Note: the PDK is modified. The flow below ran on IHP SG13G2 with a modified .lib file, in which the cells' delays, pin capacitances and power were randomly rescaled. The results are therefore not those of the original IHP SG13G2. The other PDK files (.lef, .gds, wire RC) are unchanged.

$ cat src/rtl/ifft_pkg.sv
// Shared Q4.11 complex arithmetic for the forward and inverse FFT datapaths.
// Words are {re[31:16], im[15:0]}, each half 16-bit two's complement with 11 fractional bits.
package ifft_pkg;

   localparam int W_HALF = 16;
   localparam int FRAC   = 11;
   localparam int N_PTS  = 8;

   typedef logic signed [W_HALF-1:0] half_t;

   typedef struct packed {
      half_t re;
      half_t im;
   } cplx_t;

   typedef enum logic [1:0] {
      ST_LOAD,
      ST_COMPUTE,
      ST_UNLOAD
   } state_t;

   // Inverse twiddles W^-k = cos(2*pi*k/8) + j*sin(2*pi*k/8).
   localparam cplx_t TW_K0 = '{re: 16'sh0800, im: 16'sh0000};
   localparam cplx_t TW_K1 = '{re: 16'sh05A8, im: 16'sh05A8};
   localparam cplx_t TW_K2 = '{re: 16'sh0000, im: 16'sh0800};
   localparam cplx_t TW_K3 = '{re: 16'shFA58, im: 16'sh05A8};

   function automatic cplx_t tw_rom(input logic [1:0] k);
      cplx_t w;
      case (k)
         2'd0:    w = TW_K0;
         2'd1:    w = TW_K1;
         2'd2:    w = TW_K2;
         default: w = TW_K3;
      endcase
      return w;
   endfunction

   function automatic logic [2:0] bitrev3(input logic [2:0] n);
      return {n[0], n[1], n[2]};
   endfunction

   function automatic half_t half_add(input half_t a, input half_t b);
      return a + b;
   endfunction

   function automatic half_t half_sub(input half_t a, input half_t b);
      return a - b;
   endfunction

   // Sum/difference kept at 17 bits so the halving shift never loses the carry.
   function automatic half_t half_add_scaled(input half_t a, input half_t b);
      logic [W_HALF:0] s;
      s = {a[W_HALF-1], a} + {b[W_HALF-1], b};
      return s[W_HALF:1];
   endfunction

   function automatic half_t half_sub_scaled(input half_t a, input half_t b);
      logic [W_HALF:0] s;
      s = {a[W_HALF-1], a} - {b[W_HALF-1], b};
      return s[W_HALF:1];
   endfunction

   // Q4.11 product, truncated toward zero: magnitude bits [26:11] with the sign re-applied.
   function automatic half_t mul_q(input half_t a, input half_t b);
      logic signed [31:0] p;
      logic [31:0]        mag;
      logic [W_HALF-1:0]  m;
      p   = 32'(a) * 32'(b);
      mag = p[31] ? 32'(-p) : 32'(p);
      m   = mag[FRAC+W_HALF-1:FRAC];
      return p[31] ? half_t'(-m) : half_t'(m);
   endfunction

   function automatic cplx_t cplx_add(input cplx_t a, input cplx_t b);
      cplx_t r;
      r.re = half_add(a.re, b.re);
      r.im = half_add(a.im, b.im);
      return r;
   endfunction

   function automatic cplx_t cplx_sub(input cplx_t a, input cplx_t b);
      cplx_t r;
      r.re = half_sub(a.re, b.re);
      r.im = half_sub(a.im, b.im);
      return r;
   endfunction

   function automatic cplx_t cplx_add_scaled(input cplx_t a, input cplx_t b);
      cplx_t r;
      r.re = half_add_scaled(a.re, b.re);
      r.im = half_add_scaled(a.im, b.im);
      return r;
   endfunction

   function automatic cplx_t cplx_sub_scaled(input cplx_t a, input cplx_t b);
      cplx_t r;
      r.re = half_sub_scaled(a.re, b.re);
      r.im = half_sub_scaled(a.im, b.im);
      return r;
   endfunction

   // Partial products are truncated individually before combining; results wrap mod 2^16.
   function automatic cplx_t cplx_mulc(input cplx_t a, input cplx_t w);
      cplx_t r;
      r.re = mul_q(a.re, w.re) - mul_q(a.im, w.im);
      r.im = mul_q(a.re, w.im) + mul_q(a.im, w.re);
      return r;
   endfunction

endpackage

$ cat src/rtl/ifft_bfly.sv
// Combinational radix-2 DIF butterfly with 1/2 scaling and inverse twiddle on the lower leg.
module ifft_bfly
   import ifft_pkg::*;
(
   input  cplx_t      a,
   input  cplx_t      b,
   input  logic [1:0] k,
   output cplx_t      a_out,
   output cplx_t      b_out
);

   assign a_out = cplx_add_scaled(a, b);
   assign b_out = cplx_mulc(cplx_sub_scaled(a, b), tw_rom(k));

endmodule

$ cat src/rtl/ifft8_seq.sv
// Sequential 8-point IFFT: serial load, 12 in-place butterflies on one shared unit,
// then serial unload through a bit-reverse read mux.
module ifft8_seq
   import ifft_pkg::*;
(
   input  logic        ck,
   input  logic        rst,
   input  logic [31:0] in_data,
   input  logic        in_valid,
   output logic        in_ready,
   output logic [31:0] out_data,
   output logic        out_valid,
   input  logic        out_ready,
   output logic        out_last
);

   state_t     state;
   logic [2:0] cnt;
   logic [1:0] stage;
   logic [1:0] bfly;
   cplx_t      mem [N_PTS];

   logic [2:0] idx_i;
   logic [2:0] idx_j;
   logic [1:0] tw_k;
   cplx_t      bf_a;
   cplx_t      bf_b;

   // Pair addressing for span h = 4 >> stage: i = (b/h)*2h + b%h, j = i + h, k = (b%h) << stage.
   always_comb begin
      idx_i = 3'd0;
      idx_j = 3'd0;
      tw_k  = 2'd0;
      case (stage)
         2'd0: begin
            idx_i = {1'b0, bfly};
            idx_j = idx_i + 3'd4;
            tw_k  = bfly;
         end
         2'd1: begin
            idx_i = {bfly[1], 1'b0, bfly[0]};
            idx_j = idx_i + 3'd2;
            tw_k  = {bfly[0], 1'b0};
         end
         default: begin
            idx_i = {bfly, 1'b0};
            idx_j = idx_i + 3'd1;
            tw_k  = 2'd0;
         end
      endcase
   end

   ifft_bfly u_bfly (
      .a     (mem[idx_i]),
      .b     (mem[idx_j]),
      .k     (tw_k),
      .a_out (bf_a),
      .b_out (bf_b)
   );

   always_ff @(posedge ck) begin
      if (rst) begin
         state     <= ST_LOAD;
         cnt       <= 3'd0;
         stage     <= 2'd0;
         bfly      <= 2'd0;
         in_ready  <= 1'b1;
         out_valid <= 1'b0;
         out_last  <= 1'b0;
      end else begin
         case (state)
            ST_LOAD: begin
               if (in_valid && in_ready) begin
                  cnt <= cnt + 3'd1;
                  if (cnt == 3'd7) begin
                     state    <= ST_COMPUTE;
                     in_ready <= 1'b0;
                     cnt      <= 3'd0;
                  end
               end
            end
            ST_COMPUTE: begin
               bfly <= bfly + 2'd1;
               if (bfly == 2'd3) begin
                  if (stage == 2'd2) begin
                     stage     <= 2'd0;
                     state     <= ST_UNLOAD;
                     out_valid <= 1'b1;
                  end else begin
                     stage <= stage + 2'd1;
                  end
               end
            end
            ST_UNLOAD: begin
               if (out_ready) begin
                  cnt      <= cnt + 3'd1;
                  out_last <= (cnt == 3'd6);
                  if (cnt == 3'd7) begin
                     state     <= ST_LOAD;
                     cnt       <= 3'd0;
                     out_valid <= 1'b0;
                     out_last  <= 1'b0;
                     in_ready  <= 1'b1;
                  end
               end
            end
            default: begin
               state     <= ST_LOAD;
               cnt       <= 3'd0;
               in_ready  <= 1'b1;
               out_valid <= 1'b0;
               out_last  <= 1'b0;
            end
         endcase
      end
   end

   // The sample buffer is intentionally left uncleared by reset; only control state restarts.
   always_ff @(posedge ck) begin
      if (!rst) begin
         if (state == ST_LOAD && in_valid && in_ready) begin
            mem[cnt] <= cplx_t'(in_data);
         end else if (state == ST_COMPUTE) begin
            mem[idx_i] <= bf_a;
            mem[idx_j] <= bf_b;
         end
      end
   end

   assign out_data = out_valid ? 32'(mem[bitrev3(cnt)]) : 32'd0;

endmodule

$ cat config.mk
export PLATFORM = ihp-sg13g2
export DESIGN_NAME = ifft8_seq
export DESIGN_NICKNAME = d
export VERILOG_FILES = /design/src/rtl/ifft_pkg.sv /design/src/rtl/ifft_bfly.sv /design/src/rtl/ifft8_seq.sv
export SDC_FILE = /design/constraint.sdc
export NUM_CORES = 2
export LEC_CHECK = 0
export ABC_CLOCK_PERIOD_IN_PS = 8920
export BUFFER_PORTS_ARGS = -buffer_cell sg13g2_buf_2
export CAP_MARGIN = 20
export CORE_MARGIN = 25
export CORE_UTILIZATION = 68
export CTS_BUF_LIST = sg13g2_buf_8
export DETAILED_ROUTE_END_ITERATION = 16
export GPL_ROUTABILITY_DRIVEN = 1
export LIB_FILES = /design/modified/sg13g2_stdcell_typ_1p20V_25C.lib
export PLACE_DENSITY = 0.87
export SYNTH_ARGS = -nofsm -noshare
export SYNTH_HDL_FRONTEND = slang
export SYNTH_SLANG_ARGS = --single-unit
export TNS_END_PERCENT = 5
$ cat constraint.sdc
create_clock -name ck -period 8.92 [get_ports ck]
set_input_delay 0 -clock ck [delete_from_list [all_inputs] [get_ports ck]]
set_output_delay 0 -clock ck [all_outputs]
set_load 0.005 [all_outputs]
$ cat ihp-sg13g2_excerpts/config.mk
# Some lines of ihp-sg13g2/config.mk
# A value set with ?= is a default, which the design's own settings replace.
export DONT_USE_CELLS += \
sg13g2_lgcp_1 \
sg13g2_sighold \
sg13g2_slgcp_1 \
sg13g2_dfrbp_2
export MIN_ROUTING_LAYER    ?= Metal2
export MAX_ROUTING_LAYER    ?= Metal5
$ cat ihp-sg13g2_excerpts/tech.lef
# Some lines of ihp-sg13g2/lef/sg13g2_tech.lef
LAYER Metal2
  TYPE ROUTING ;
  DIRECTION VERTICAL ;
  PITCH 0.48 ;
  WIDTH 0.20 ;
END Metal2
LAYER Metal3
  TYPE ROUTING ;
  DIRECTION HORIZONTAL ;
  PITCH 0.42 ;
  WIDTH 0.20 ;
END Metal3
LAYER Metal4
  TYPE ROUTING ;
  DIRECTION VERTICAL ;
  PITCH 0.48 ;
  WIDTH 0.20 ;
END Metal4
LAYER Metal5
  TYPE ROUTING ;
  DIRECTION HORIZONTAL ;
  PITCH 0.42 ;
  WIDTH 0.20 ;
END Metal5
# Some lines of ihp-sg13g2/lef/sg13g2_stdcell.lef
SITE CoreSite
  CLASS CORE ;
  SIZE 0.48 BY 3.78 ;
END CoreSite
$ cat ihp-sg13g2_excerpts/setRC.tcl
# Some lines of ihp-sg13g2/setRC.tcl
# kohm/um and pF/um, for estimates until the routed wires are extracted.
set_layer_rc -layer Metal2 -resistance 2.53519E-03 -capacitance 1.69121E-04
set_layer_rc -layer Metal3 -resistance 1.54329E-03 -capacitance 1.82832E-04
set_layer_rc -layer Metal4 -resistance 6.31424E-04 -capacitance 1.66454E-04
set_layer_rc -layer Metal5 -resistance 6.84051E-04 -capacitance 8.57431E-05
set_wire_rc -signal -resistance 2.07259E-03 -capacitance 1.73072E-04
set_wire_rc -clock -resistance 2.48603E-03 -capacitance 1.44812E-04
$ cat ihp-sg13g2_excerpts/modified/cells.lib
/* modified .lib (not the original values) */
/* An excerpt, not the whole library; the values are the modified ones that the flow read. Cells:
   for some kinds of gate, the type with the most total area after synthesis. It also covers part of
   the worst setup path after layout. Delay tables are given for some arcs of that path, cut to the
   rows and columns near its slews and loads. Of an arc's conditions, only those that set its delay
   on the path are kept. Further tables are examples, with their first few index points only. Other
   cells, attributes and tables are omitted. */
/* /design/modified/sg13g2_stdcell_typ_1p20V_25C.lib (modified) */
library (sg13g2_stdcell_typ_1p20V_25C) {
  delay_model : table_lookup;
  capacitive_load_unit (1,pf);
  leakage_power_unit : "1pW";
  time_unit : "1ns";
  voltage_unit : "1V";
  input_threshold_pct_fall : 50;
  input_threshold_pct_rise : 50;
  nom_voltage : 1.2;
  output_threshold_pct_fall : 50;
  output_threshold_pct_rise : 50;
  slew_lower_threshold_pct_fall : 20;
  slew_lower_threshold_pct_rise : 20;
  slew_upper_threshold_pct_fall : 80;
  slew_upper_threshold_pct_rise : 80;
  power_lut_template (POWER_7x7ds1) {
    variable_1 : input_transition_time;
    variable_2 : total_output_net_capacitance;
  }
  lu_table_template (TIMING_DELAY_7x7ds1) {
    variable_1 : input_net_transition;
    variable_2 : total_output_net_capacitance;
  }
  power_lut_template (passive_POWER_7x1ds1) {
    variable_1 : input_transition_time;
  }
  cell (sg13g2_a21o_1) {
    area : 12.7008;
    pin (X) {
      direction : "output";
      function : "((A1*A2)+B1)";
      timing () {
        related_pin : "A1";
        timing_sense : positive_unate;
        timing_type : combinational;
        when : "!B1";
        cell_rise (TIMING_DELAY_7x7ds1) {
          index_1 ("0.0966, 0.174, 0.3294");
          index_2 ("0.001, 0.0234, 0.039, 0.0648");
          values ( \
            "0.0781508, 0.125598, 0.155072, 0.203304", \
            "0.0951849, 0.143384, 0.172881, 0.221117", \
            "0.120275, 0.169391, 0.19902, 0.247221" \
          );
        }
      }
    }
    pin (A1) {
      direction : "input";
      capacitance : 0.00353285;
    }
    pin (A2) {
      direction : "input";
      capacitance : 0.00364954;
    }
    pin (B1) {
      direction : "input";
      capacitance : 0.00342112;
    }
  }
  cell (sg13g2_a21oi_1) {
    area : 9.072;
    cell_leakage_power : 46.9356;
    pin (Y) {
      direction : "output";
      function : "!((A1*A2)+B1)";
    }
    pin (A1) {
      direction : "input";
      capacitance : 0.0039181;
    }
    pin (A2) {
      direction : "input";
      capacitance : 0.00396434;
    }
    pin (B1) {
      direction : "input";
      capacitance : 0.00374178;
    }
  }
  cell (sg13g2_and2_1) {
    area : 9.072;
    cell_leakage_power : 53.6679;
    pin (X) {
      direction : "output";
      function : "(A*B)";
      timing () {
        related_pin : "A";
        timing_sense : positive_unate;
        timing_type : combinational;
        cell_rise (TIMING_DELAY_7x7ds1) {
          index_1 ("0.0186, 0.0966");
          index_2 ("0.001, 0.0234, 0.039");
          values ( \
            "0.0576788, 0.117521, 0.155543", \
            "0.0856839, 0.146373, 0.184329" \
          );
        }
      }
    }
    pin (A) {
      direction : "input";
      capacitance : 0.00294937;
    }
    pin (B) {
      direction : "input";
      capacitance : 0.0029419;
    }
  }
  cell (sg13g2_buf_1) {
    area : 7.2576;
    cell_leakage_power : 82.7377;
    pin (X) {
      direction : "output";
      function : "A";
    }
    pin (A) {
      direction : "input";
      capacitance : 0.00224076;
    }
  }
  cell (sg13g2_buf_2) {
    area : 9.072;
    pin (X) {
      direction : "output";
      function : "A";
      timing () {
        related_pin : "A";
        timing_sense : positive_unate;
        timing_type : combinational;
        cell_rise (TIMING_DELAY_7x7ds1) {
          index_1 ("0.0186, 0.0966, 0.174");
          index_2 ("0.001, 0.0468");
          values ( \
            "0.0717674, 0.161539", \
            "0.119691, 0.210845", \
            "0.150698, 0.243749" \
          );
        }
      }
    }
    pin (A) {
      direction : "input";
      capacitance : 0.00259307;
    }
  }
  cell (sg13g2_dfrbpq_1) {
    area : 48.9888;
    cell_leakage_power : 188.891;
    pin (Q) {
      direction : "output";
      function : "IQ";
      timing () {
        related_pin : "CLK";
        timing_sense : non_unate;
        timing_type : rising_edge;
        cell_rise (TIMING_DELAY_7x7ds1) {
          index_1 ("0.0186, 0.0966");
          index_2 ("0.0234, 0.039, 0.0648");
          values ( \
            "0.150658, 0.180113, 0.228985", \
            "0.176597, 0.206131, 0.254759" \
          );
        }
      }
    }
    pin (CLK) {
      direction : "input";
      capacitance : 0.00318513;
      internal_power () {
        rise_power (passive_POWER_7x1ds1) {
          index_1 ("0.0186, 0.0966");
          values ( \
            "0.00729089, 0.00703593" \
          );
        }
      }
    }
    pin (D) {
      direction : "input";
      capacitance : 0.00163256;
    }
    pin (RESET_B) {
      direction : "input";
      capacitance : 0.00584966;
    }
    ff (IQ,IQN) {
      clear : "RESET_B'";
      clocked_on : "CLK";
      next_state : "D";
    }
  }
  cell (sg13g2_inv_1) {
    area : 5.4432;
    cell_leakage_power : 46.6224;
    pin (Y) {
      direction : "output";
      function : "!(A)";
      timing () {
        related_pin : "A";
        timing_sense : negative_unate;
        timing_type : combinational;
        cell_fall (TIMING_DELAY_7x7ds1) {
          index_1 ("0.0186, 0.0966, 0.174");
          index_2 ("0.039, 0.0648");
          values ( \
            "0.0714274, 0.109562", \
            "0.104173, 0.143152", \
            "0.131435, 0.174105" \
          );
        }
      }
    }
    pin (A) {
      direction : "input";
      capacitance : 0.00329757;
    }
  }
  cell (sg13g2_mux4_1) {
    area : 38.1024;
    cell_leakage_power : 260.386;
    pin (X) {
      direction : "output";
      function : "(A0*(!S0*!S1))+(A1*(S0*!S1))+(A2*(!S0*S1))+(A3*(S0*S1))";
      timing () {
        related_pin : "A0";
        timing_sense : positive_unate;
        timing_type : combinational;
        cell_rise (TIMING_DELAY_7x7ds1) {
          index_1 ("0.0186, 0.0966");
          index_2 ("0.001, 0.0234");
          values ( \
            "0.173241, 0.273641", \
            "0.214762, 0.315331" \
          );
        }
      }
    }
    pin (A0) {
      direction : "input";
      capacitance : 0.00322758;
    }
    pin (A1) {
      direction : "input";
      capacitance : 0.0032013;
    }
    pin (A2) {
      direction : "input";
      capacitance : 0.00322602;
    }
    pin (A3) {
      direction : "input";
      capacitance : 0.00329766;
    }
    pin (S0) {
      direction : "input";
      capacitance : 0.00956858;
    }
    pin (S1) {
      direction : "input";
      capacitance : 0.00582094;
    }
  }
  cell (sg13g2_nand2_1) {
    area : 7.2576;
    cell_leakage_power : 31.6858;
    pin (Y) {
      direction : "output";
      function : "!(A*B)";
    }
    pin (A) {
      direction : "input";
      capacitance : 0.00303023;
    }
    pin (B) {
      direction : "input";
      capacitance : 0.00312703;
    }
  }
  cell (sg13g2_nand3b_1) {
    area : 12.7008;
    pin (Y) {
      direction : "output";
      function : "!(!A_N*B*C)";
      timing () {
        related_pin : "A_N";
        timing_sense : positive_unate;
        timing_type : combinational;
        cell_fall (TIMING_DELAY_7x7ds1) {
          index_1 ("0.0186, 0.0966");
          index_2 ("0.001, 0.0234, 0.039");
          values ( \
            "0.0510192, 0.143418, 0.205943", \
            "0.072165, 0.164577, 0.227281" \
          );
        }
      }
    }
    pin (A_N) {
      direction : "input";
      capacitance : 0.00233369;
    }
    pin (B) {
      direction : "input";
      capacitance : 0.00312174;
    }
    pin (C) {
      direction : "input";
      capacitance : 0.00313933;
    }
  }
  cell (sg13g2_nor2_1) {
    area : 7.2576;
    cell_leakage_power : 60.5342;
    pin (Y) {
      direction : "output";
      function : "!(A+B)";
    }
    pin (A) {
      direction : "input";
      capacitance : 0.00301027;
    }
    pin (B) {
      direction : "input";
      capacitance : 0.00288987;
    }
  }
  cell (sg13g2_nor4_1) {
    area : 10.8864;
    pin (Y) {
      direction : "output";
      function : "!(A+B+C+D)";
      timing () {
        related_pin : "C";
        timing_sense : negative_unate;
        timing_type : combinational;
        cell_rise (TIMING_DELAY_7x7ds1) {
          index_1 ("0.0186, 0.0966");
          index_2 ("0.001, 0.0234, 0.039");
          values ( \
            "0.0722472, 0.269766, 0.405416", \
            "0.0899588, 0.288886, 0.425007" \
          );
        }
      }
    }
    pin (A) {
      direction : "input";
      capacitance : 0.00295688;
    }
    pin (B) {
      direction : "input";
      capacitance : 0.00297297;
    }
    pin (C) {
      direction : "input";
      capacitance : 0.00294261;
    }
    pin (D) {
      direction : "input";
      capacitance : 0.00280426;
    }
  }
  cell (sg13g2_o21ai_1) {
    area : 9.072;
    cell_leakage_power : 68.3856;
    pin (Y) {
      direction : "output";
      function : "!((A1+A2)*B1)";
      timing () {
        related_pin : "A1";
        timing_sense : negative_unate;
        timing_type : combinational;
        cell_rise (TIMING_DELAY_7x7ds1) {
          index_1 ("0.0186, 0.0966, 0.174, 0.3294");
          index_2 ("0.001, 0.0234, 0.039");
          values ( \
            "0.0835519, 0.279534, 0.41373", \
            "0.119185, 0.32004, 0.45459", \
            "0.142355, 0.354706, 0.489749", \
            "0.175225, 0.418151, 0.558864" \
          );
        }
      }
      internal_power () {
        related_pin : "B1";
        rise_power (POWER_7x7ds1) {
          index_1 ("0.0186, 0.0966, 0.174");
          index_2 ("0.001, 0.0234");
          values ( \
            "0.00146722, 0.00191215", \
            "0.00133435, 0.00170767", \
            "0.00146281, 0.00158234" \
          );
        }
      }
    }
    pin (A1) {
      direction : "input";
      capacitance : 0.00380985;
    }
    pin (A2) {
      direction : "input";
      capacitance : 0.00377488;
    }
    pin (B1) {
      direction : "input";
      capacitance : 0.00362688;
    }
  }
  cell (sg13g2_or2_1) {
    area : 9.072;
    cell_leakage_power : 45.958;
    pin (X) {
      direction : "output";
      function : "(A+B)";
    }
    pin (A) {
      direction : "input";
      capacitance : 0.00234531;
    }
    pin (B) {
      direction : "input";
      capacitance : 0.00218226;
    }
  }
  cell (sg13g2_or3_1) {
    area : 12.7008;
    pin (X) {
      direction : "output";
      function : "(A+B+C)";
      timing () {
        related_pin : "A";
        timing_sense : positive_unate;
        timing_type : combinational;
        cell_rise (TIMING_DELAY_7x7ds1) {
          index_1 ("0.0186, 0.0966, 0.174, 0.3294");
          index_2 ("0.001, 0.0234, 0.039");
          values ( \
            "0.0464806, 0.0951818, 0.126653", \
            "0.0759182, 0.124903, 0.156346", \
            "0.0959321, 0.145704, 0.177119", \
            "0.125313, 0.176936, 0.208101" \
          );
        }
      }
    }
    pin (A) {
      direction : "input";
      capacitance : 0.00246452;
    }
    pin (B) {
      direction : "input";
      capacitance : 0.00240125;
    }
    pin (C) {
      direction : "input";
      capacitance : 0.00228293;
    }
  }
  cell (sg13g2_tiehi) {
    area : 7.2576;
    cell_leakage_power : 27.8717;
    pin (L_HI) {
      direction : "output";
      function : "1";
    }
  }
  cell (sg13g2_xnor2_1) {
    area : 14.5152;
    cell_leakage_power : 68.1684;
    pin (Y) {
      direction : "output";
      function : "!(A^B)";
      timing () {
        related_pin : "A";
        timing_sense : non_unate;
        timing_type : combinational;
        cell_rise (TIMING_DELAY_7x7ds1) {
          index_1 ("0.0186, 0.0966, 0.174");
          index_2 ("0.001, 0.0234");
          values ( \
            "0.0391652, 0.134219", \
            "0.0589952, 0.15738", \
            "0.071314, 0.177384" \
          );
        }
      }
      internal_power () {
        related_pin : "B";
        rise_power (POWER_7x7ds1) {
          index_1 ("0.0186, 0.0966, 0.174");
          index_2 ("0.001, 0.0234");
          values ( \
            "0.00763647, 0.00760474", \
            "0.00731277, 0.00746412", \
            "0.00731813, 0.0074775" \
          );
        }
      }
    }
    pin (A) {
      direction : "input";
      capacitance : 0.00550935;
    }
    pin (B) {
      direction : "input";
      capacitance : 0.00498654;
    }
  }
}
Results with the modified .lib:
== Yosys cells after proc, flatten, opt, wreduce, memory -nomap -nowiden ==
Memory sizes are Yosys's and may differ from the RTL's. A register that Yosys moved wholly into a read port is not among the register bits.
Cells that the tools add are included.

* Output and inout port bits: 35
* Logic and storage cells: 113
* Memory bits (writable): 256
* Input bits: 36
* Bits in registers: 12
* Memories kept: 1

* Add/subtract/negate cells: 20
* Equality and inequality tests: 15
* Reduce and logical (&&, ||, !) cells: 14
* Mux-type cells: 49
* Bitwise logic cells: 3
* Multiply operators: 4

{| class="wikitable"
|+ Memory list
! memory !! words !! bits a word !! read ports !! clocked after Yosys merged registers in !! wr ports !! line !! source
|-
| mem || 8 || 32 || 3 || 1 || 2 || ifft8_seq.sv:21 || <nowiki>cplx_t mem [N_PTS];</nowiki>
|}

{| class="wikitable"
|+ Operators by type and width
! cell !! count
|-
| multiplier 16 x 16 -> 32 bit || 4
|-
| two-way mux 27 bit || 4
|-
| negator 27 bit || 4
|-
| one-hot mux 32 bit (3 select lines) || 1
|-
| two-way mux 16 bit || 4
|-
| two-way mux 32 bit || 2
|-
| negator 16 bit || 4
|-
| adder 16 x 16 -> 17 bit || 2
|-
| subtractor 16 x 16 -> 17 bit || 2
|-
| OR reduction 32 bit || 1
|-
| two-way mux 3 bit || 6
|-
| two-way mux 1 bit || 17
|-
| adder 16 bit || 1
|-
| subtractor 16 bit || 1
|-
| two-way mux 2 bit || 7
|-
| != test 2 bit, second input constant || 6
|-
| one-hot mux 3 bit (2 select lines) || 2
|-
| AND reduction 5 bit || 2
|-
| one-hot mux 3 bit (3 select lines) || 1
|-
| equality test 2 bit, second input constant || 4
|-
| adder 3 x 1 -> 3 bit, second input constant || 2
|-
| equality test 2 x 1 -> 1 bit, second input constant || 3
|-
| equality test 3 bit, second input constant || 2
|-
| logical NOT 2 bit || 3
|-
| 13 further kinds || 20
|}

== Longest topological paths before layout ==
* Depth in word-level cells: 10
* Depth in mapped cells: 64

== Hierarchy ==
A second synthesis with hierarchy kept.

* Cell total of the unflattened synthesis: 8162
* Area, all modules: 98254.7 um^2

{| class="wikitable"
|+ By module, submodules not included
! module !! cells each !! area each (um^2) !! times used !! seq. area each (um^2)
|-
| ifft_bfly || 5880 || 59625.0 || 1 || 0.0
|-
| ifft8_seq || 2282 || 38629.7 || 1 || 13276.0
|}

== Worst setup path before layout ==
No wires, ideal clock.

* Path kind: register to register
* Start point: register stage[1]
* End point: memory mem[1][31] in the netlist's numbering
* Stages on the path, launching flop included: 56
* Arrival: 6.105 ns
* Slack: 2.736 ns
* Period minus slack after synthesis: 6.184 ns
* Path buffers: 16
* Path through: dfrbpq_1 buf_8 o21ai_1 buf_8 buf_16 buf_16 buf_8 buf_16 mux2_1 nor3_1 a21oi_2 and3_1 buf_4 a21oi_1 nand4_1 buf_4 nand3_1 buf_8 [20 not listed] nor4_2 nand3_1 xnor2_1 nor2b_2 buf_8 o21ai_1 a22oi_1 o21ai_1 a21oi_2 o21ai_1 a21oi_2 o21ai_1 a22oi_1 o21ai_1 buf_4 mux2_1 a21oi_1 nand2b_1

{| class="wikitable"
|+ RTL lines
! item !! line !! source
|-
| from (decl) || ifft8_seq.sv:19 || <nowiki>logic [1:0] stage;</nowiki>
|-
| from (signal assigned) || ifft8_seq.sv:90 || <nowiki>stage <= stage + 2'd1;</nowiki>
|-
| to (decl) || ifft8_seq.sv:21 ||
|}

== Use of the excerpt's cells after synthesis ==
{| class="wikitable"
|+ Instances and area
! cell !! count !! area of all instances (um^2)
|-
| dfrbpq_1 || 271 || 13276.0
|-
| xnor2_1 || 576 || 8360.8
|-
| o21ai_1 || 868 || 7874.5
|-
| nand2_1 || 767 || 5566.6
|-
| buf_1 || 662 || 4804.5
|-
| a21oi_1 || 524 || 4753.7
|-
| nor2_1 || 615 || 4463.4
|-
| mux4_1 || 81 || 3086.3
|-
| buf_2 || 320 || 2903.0
|-
| a21o_1 || 223 || 2832.3
|-
| and2_1 || 213 || 1932.3
|-
| or2_1 || 145 || 1315.4
|-
| inv_1 || 187 || 1017.9
|-
| nor4_1 || 76 || 827.4
|-
| or3_1 || 64 || 812.9
|-
| nand3b_1 || 49 || 622.3
|-
| tiehi || 1 || 7.3
|-
| types not in the excerpt (25) || 2395 || 30630.8
|-
| total || 8037 || 95087.4
|}

== Worst setup path after layout, arc by arc ==
Loads are pin plus wire capacitance. Wire resistance can move a delay away from a plain table lookup.

* Path kind: register to register
* Clock arrival at the launching flip-flop: 0.4206 ns

{| class="wikitable"
|+ Arcs
! cell !! timing arc !! edges !! wire delay to the input (ns) !! slew at the input (ns) !! fanout !! load (pF) !! arc delay (ns) !! output arrival (ns)
|-
| dfrbpq_1 || CLK to Q || rise to rise || 0.0000 || 0.0563 || 7 || 0.0336 || 0.1822 || 0.6028
|-
| buf_1 || A to X || rise to rise || 0.0004 || 0.0963 || 5 || 0.0199 || 0.1773 || 0.7806
|-
| buf_1 || A to X || rise to rise || 0.0001 || 0.1139 || 7 || 0.0421 || 0.2638 || 1.0445
|-
| buf_1 || A to X || rise to rise || 0.0006 || 0.2262 || 6 || 0.0377 || 0.2830 || 1.3281
|-
| buf_1 || A to X || rise to rise || 0.0007 || 0.2041 || 8 || 0.0314 || 0.2550 || 1.5837
|-
| buf_1 || A to X || rise to rise || 0.0005 || 0.1722 || 7 || 0.0309 || 0.2445 || 1.8287
|-
| buf_1 || A to X || rise to rise || 0.0005 || 0.1693 || 8 || 0.0386 || 0.2709 || 2.1000
|-
| nor3_1 || A to Y || rise to fall || 0.0002 || 0.2083 || 1 || 0.0052 || 0.0741 || 2.1744
|-
| nor3_1 || C to Y || fall to rise || 0.0001 || 0.0486 || 1 || 0.0092 || 0.1023 || 2.2768
|-
| a221oi_1 || B2 to Y || rise to fall || 0.0002 || 0.1143 || 2 || 0.0099 || 0.0846 || 2.3616
|-
| nor4_1 || C to Y || fall to rise || 0.0001 || 0.0790 || 1 || 0.0080 || 0.1484 || 2.5101
|-
| or3_1 || A to X || rise to rise || 0.0001 || 0.1418 || 2 || 0.0198 || 0.1289 || 2.6391
|-
| [26 not listed] || n/a || n/a || n/a || n/a || n/a || n/a || n/a || n/a
|-
| a22oi_1 || A2 to Y || rise to fall || 0.0002 || 0.3050 || 1 || 0.0050 || 0.0990 || 7.2215
|-
| o21ai_1 || A2 to Y || fall to rise || 0.0000 || 0.0596 || 3 || 0.0177 || 0.2424 || 7.4640
|-
| a21o_1 || A1 to X || rise to rise || 0.0002 || 0.2546 || 5 || 0.0251 || 0.1599 || 7.6241
|-
| a221oi_1 || A1 to Y || rise to fall || 0.0004 || 0.0754 || 1 || 0.0040 || 0.0615 || 7.6860
|-
| nand3b_1 || A_N to Y || fall to fall || 0.0000 || 0.0566 || 2 || 0.0129 || 0.1103 || 7.7963
|-
| a21o_1 || A1 to X || fall to fall || 0.0002 || 0.0861 || 3 || 0.0174 || 0.1104 || 7.9069
|-
| o21ai_1 || A1 to Y || fall to rise || 0.0002 || 0.0468 || 2 || 0.0070 || 0.1498 || 8.0569
|-
| buf_2 || A to X || rise to rise || 0.0000 || 0.1465 || 6 || 0.0296 || 0.1972 || 8.2541
|-
| buf_1 || A to X || rise to rise || 0.0003 || 0.0924 || 2 || 0.0113 || 0.1428 || 8.3973
|-
| xnor2_1 || A to Y || rise to rise || 0.0001 || 0.0715 || 1 || 0.0196 || 0.1334 || 8.5308
|-
| inv_1 || A to Y || rise to fall || 0.0005 || 0.1353 || 7 || 0.0494 || 0.1332 || 8.6644
|-
| o21ai_1 || A1 to Y || fall to rise || 0.0011 || 0.1127 || 1 || 0.0048 || 0.1588 || 8.8243
|}

* Arrival: 8.8244 ns
* Data required time: 9.2293 ns
* Slack: 0.4049 ns

Results with the modified .lib:
==> results.cfg <==
[pwr]
p_seq_frac = 0.128
power_switching_uw = 8275
internal-power_uw = 4913
post-layout-total-power_uw = 13190
combPwrFrac = 0.822
pwr-share-clk = 0.050
power.density_nw_per_um2 = 148.3
ir_drop_mv = 11.26
swShare = 0.6274
p_leak_uw = 1.684

[logic_synthesis]
muxShareOfSynthArea = 0.05955
syn_area_per_cell_um2 = 11.83
synthCells = 8037
synth-seq-area-share = 0.1396
yosysWarnings = 1
ys_types = 42
synthXorXnorAreaFrac = 0.1142
synth-main-ff-cell = dfrbpq_1
synth_comb_area_leader = simple AND/OR/NAND/NOR gates
syn-cell-area_um2 = 95100
synth_compound_area_frac = 0.2466
yosys.area_share.simple = 0.2725
ys_seq_elements = 271

[worst_setup_path]
cp.required_ns = 9.23
slowest_stage = o21ai_1
path_max_fanout = 8
cpPeakStageDelay_ns = 0.37
critPathKind = reg -> reg
start_kind = flip-flop
endpoint_kind = flip-flop
arrival_ns = 8.82

[cts]
cts_sinks = 271
htreeDepth = 3
cts_tree = done
cts_buffer_depth = 3
clk_latency_ns = 0.42
path_clk_slew_ns = 0.06
clockRootBuffer = buf_8
numCtsBuffers = 43

[placement]
gp_congestion = 0.6468
placed_cell_area_um2 = 87500
io_buffers = 70
pre_cts_slack_ns = 0.3794
dp_hpwl_um = 209500

[final_layout]
design_area_um2 = 88920
layout-drive-gt1-share = 0.02240
fin_util = 0.6428
antennaDiodeCount = 0
nNetsFinal = 7755
fill_cells = 7400
syn2layout_area_growth_pct = -6.504

[floorplan]
die_h_um = 424.0
tap_cells = 0
dieArea_um2 = 179800
start_util = 0.6875
die_w_um = 424.0
ios = 71
rows = 98
core_um2 = 138300

[timing]
period_share = 0.9546
drv_fanout = 0
hold_slack_ns = 0.07402
maxSlewViolCount = 0
finClkSkew_ns = 0.02059
final-setup-viol-count = 0
fmax_mhz = 117.4
setup_ws_ns = 0.4049
period_minus_slack_ns = 8.515
slew_headroom = 0.6211
hold_violations = 0
max_slew.worst_pin.slew_ns = 0.9501

[detailed_routing]
ant_nets = 0
drtIter0Drc = 7357
vias = 59920
wire_per_inst_um = 33.39
first_pass_iters = 6
drc = 0
drt-total-wl_um = 257900
vias_per_cell = 7.757

[run_status]
status = finished clean

[global_route]
use_metal3 = 0.2785
grt.total_usage = 0.1781
metal2_usage = 0.4047
grt_pass1_wl_um = 381800
overflow = 0
grt_util_metal4 = 0.04104
grt_pass1_vias = 52840
grt_max_degree = 9
grt_antenna_before_repair = 0
gr-max-usage-layer = Metal2

[flow_run]
cap_violations = 0

[hold_path]
hold_path_class = in -> reg
[cell usage in the layout, fill, tap and decap left out, types with 223 or more instances in the layout]
cell type	netlist	final
nand2_1	767	767
o21ai_1	868	868
tiehi	1	271
buf_1	662	637
a21oi_1	524	524
nor2_1	615	615
nor3_1	236	235
nand3_1	265	265
a21o_1	223	223
a22oi_1	429	429
xnor2_1	576	576
dfrbpq_1	271	271
[cells in the mapped netlist (142+ instances only)]
library cell | count | area [um^2]
nand2b_1 | 167 | 1515
xor2_1 | 172 | 2497
or2_1 | 145 | 1315
nand2_1 | 767 | 5567
buf_4 | 217 | 3150
buf_1 | 662 | 4805
a21oi_1 | 524 | 4754
and2_1 | 213 | 1932
buf_2 | 320 | 2903
a22oi_1 | 429 | 4654
dfrbpq_1 | 271 | 13280
a21o_1 | 223 | 2832
inv_1 | 187 | 1018
a221oi_1 | 221 | 3208
mux2_1 | 142 | 2576
nor3_1 | 236 | 2141
buf_8 | 150 | 3538
xnor2_1 | 576 | 8361
nor2_1 | 615 | 4463
nand3_1 | 265 | 2404
o21ai_1 | 868 | 7874
[metal layers]
layer	up-vias	wire length [um]
Metal1	26900	-
Metal2	26800	99260
Metal3	5732	110300
Metal4	491	44170
Metal5	-	4183
[what timing repair did]
action                                  in CTS  in global routing
endpoints found under the setup margin       0                 35
setup buffers                                0                 11
endpoints found under the hold margin       35                  0
gates resized for setup                      0                  4
hold buffers                                 7                  0
[critical path: cells and delay by family (launching register included)]
kind	cells	cell delay, ns
AOI/OAI and AO/OA	23	3.53
xor gates and xnor gates	1	0.13
buffers and inverters	14	3.09
DFF	1	0.18
muxes	1	0.25
and+or+nand+nor	10	1.20
[power groups by stage]
stage / Combinational, uW / Clock, uW / Sequential [uW]
4_1_cts: 10300 / 647 / 1670
5_1_grt: 11500 / 690 / 1710
2_1_floorplan: 9110 / 0 / 1450
3_5_place_dp: 10300 / 0 / 1680
6_report: 10800 / 664 / 1690
3_3_place_gp: 10000 / 0 / 1670
[kinds of logic (layout without fill, tap and decap cells)]
logic type	Yosys count	in the layout
compound gates	2274	2274
xor+xnor	748	748
mux	223	223
flops	271	271
simple gates	2967	2967
other cells	1	271
buf+inv	1553	970
[registers in the layout, indices dropped and copies added, names as in the netlist, named ones only]
| signal | flops |
|---|---|
| mem | 256 |
| cnt | 3 |
| bfly | 2 |
| stage | 2 |
| state | 2 |
| in_ready | 1 |
| out_last | 1 |
| out_valid | 1 |
[final cells by class]
class / count / area (um^2) / area share
multi-input cells: 6212 / 65920 / 0.7414
flip-flops and latches: 271 / 13280 / 0.1493
clock inverters: 1 / 5.443 / 0.00006122
tie cells: 271 / 1967 / 0.02212
inverters: 190 / 1040 / 0.01169
repair buffers: 730 / 5552 / 0.06244
clock buffers: 49 / 1156 / 0.01300
[worst paths after layout]
check | slack (ns) | to | cells after the start | startpoint
worst max-delay path | 0.40 | mem[6][13]$_DFFE_PP_ | 49 | stage[1]$_SDFFE_PP0P_
worst min-delay path | 0.07 | mem[5][27]$_DFFE_PP_ | 5 | in_data[27]
worst max register to register | 0.40 | mem[6][13]$_DFFE_PP_ | 49 | stage[1]$_SDFFE_PP0P_
worst min register to register | 0.22 | out_valid$_SDFFE_PP0P_ | 2 | out_valid$_SDFFE_PP0P_
[through the flow]
stage | instances | TNS [ns]
after floorplan | 8307 | 0
after global placement | 7656 | 0
after detailed placement | 7656 | 0
after CTS | 7713 | 0
after global routing | 7724 | -0.2388
final | 7724 | 0
Note: power is estimated with default switching activity, not from simulation.
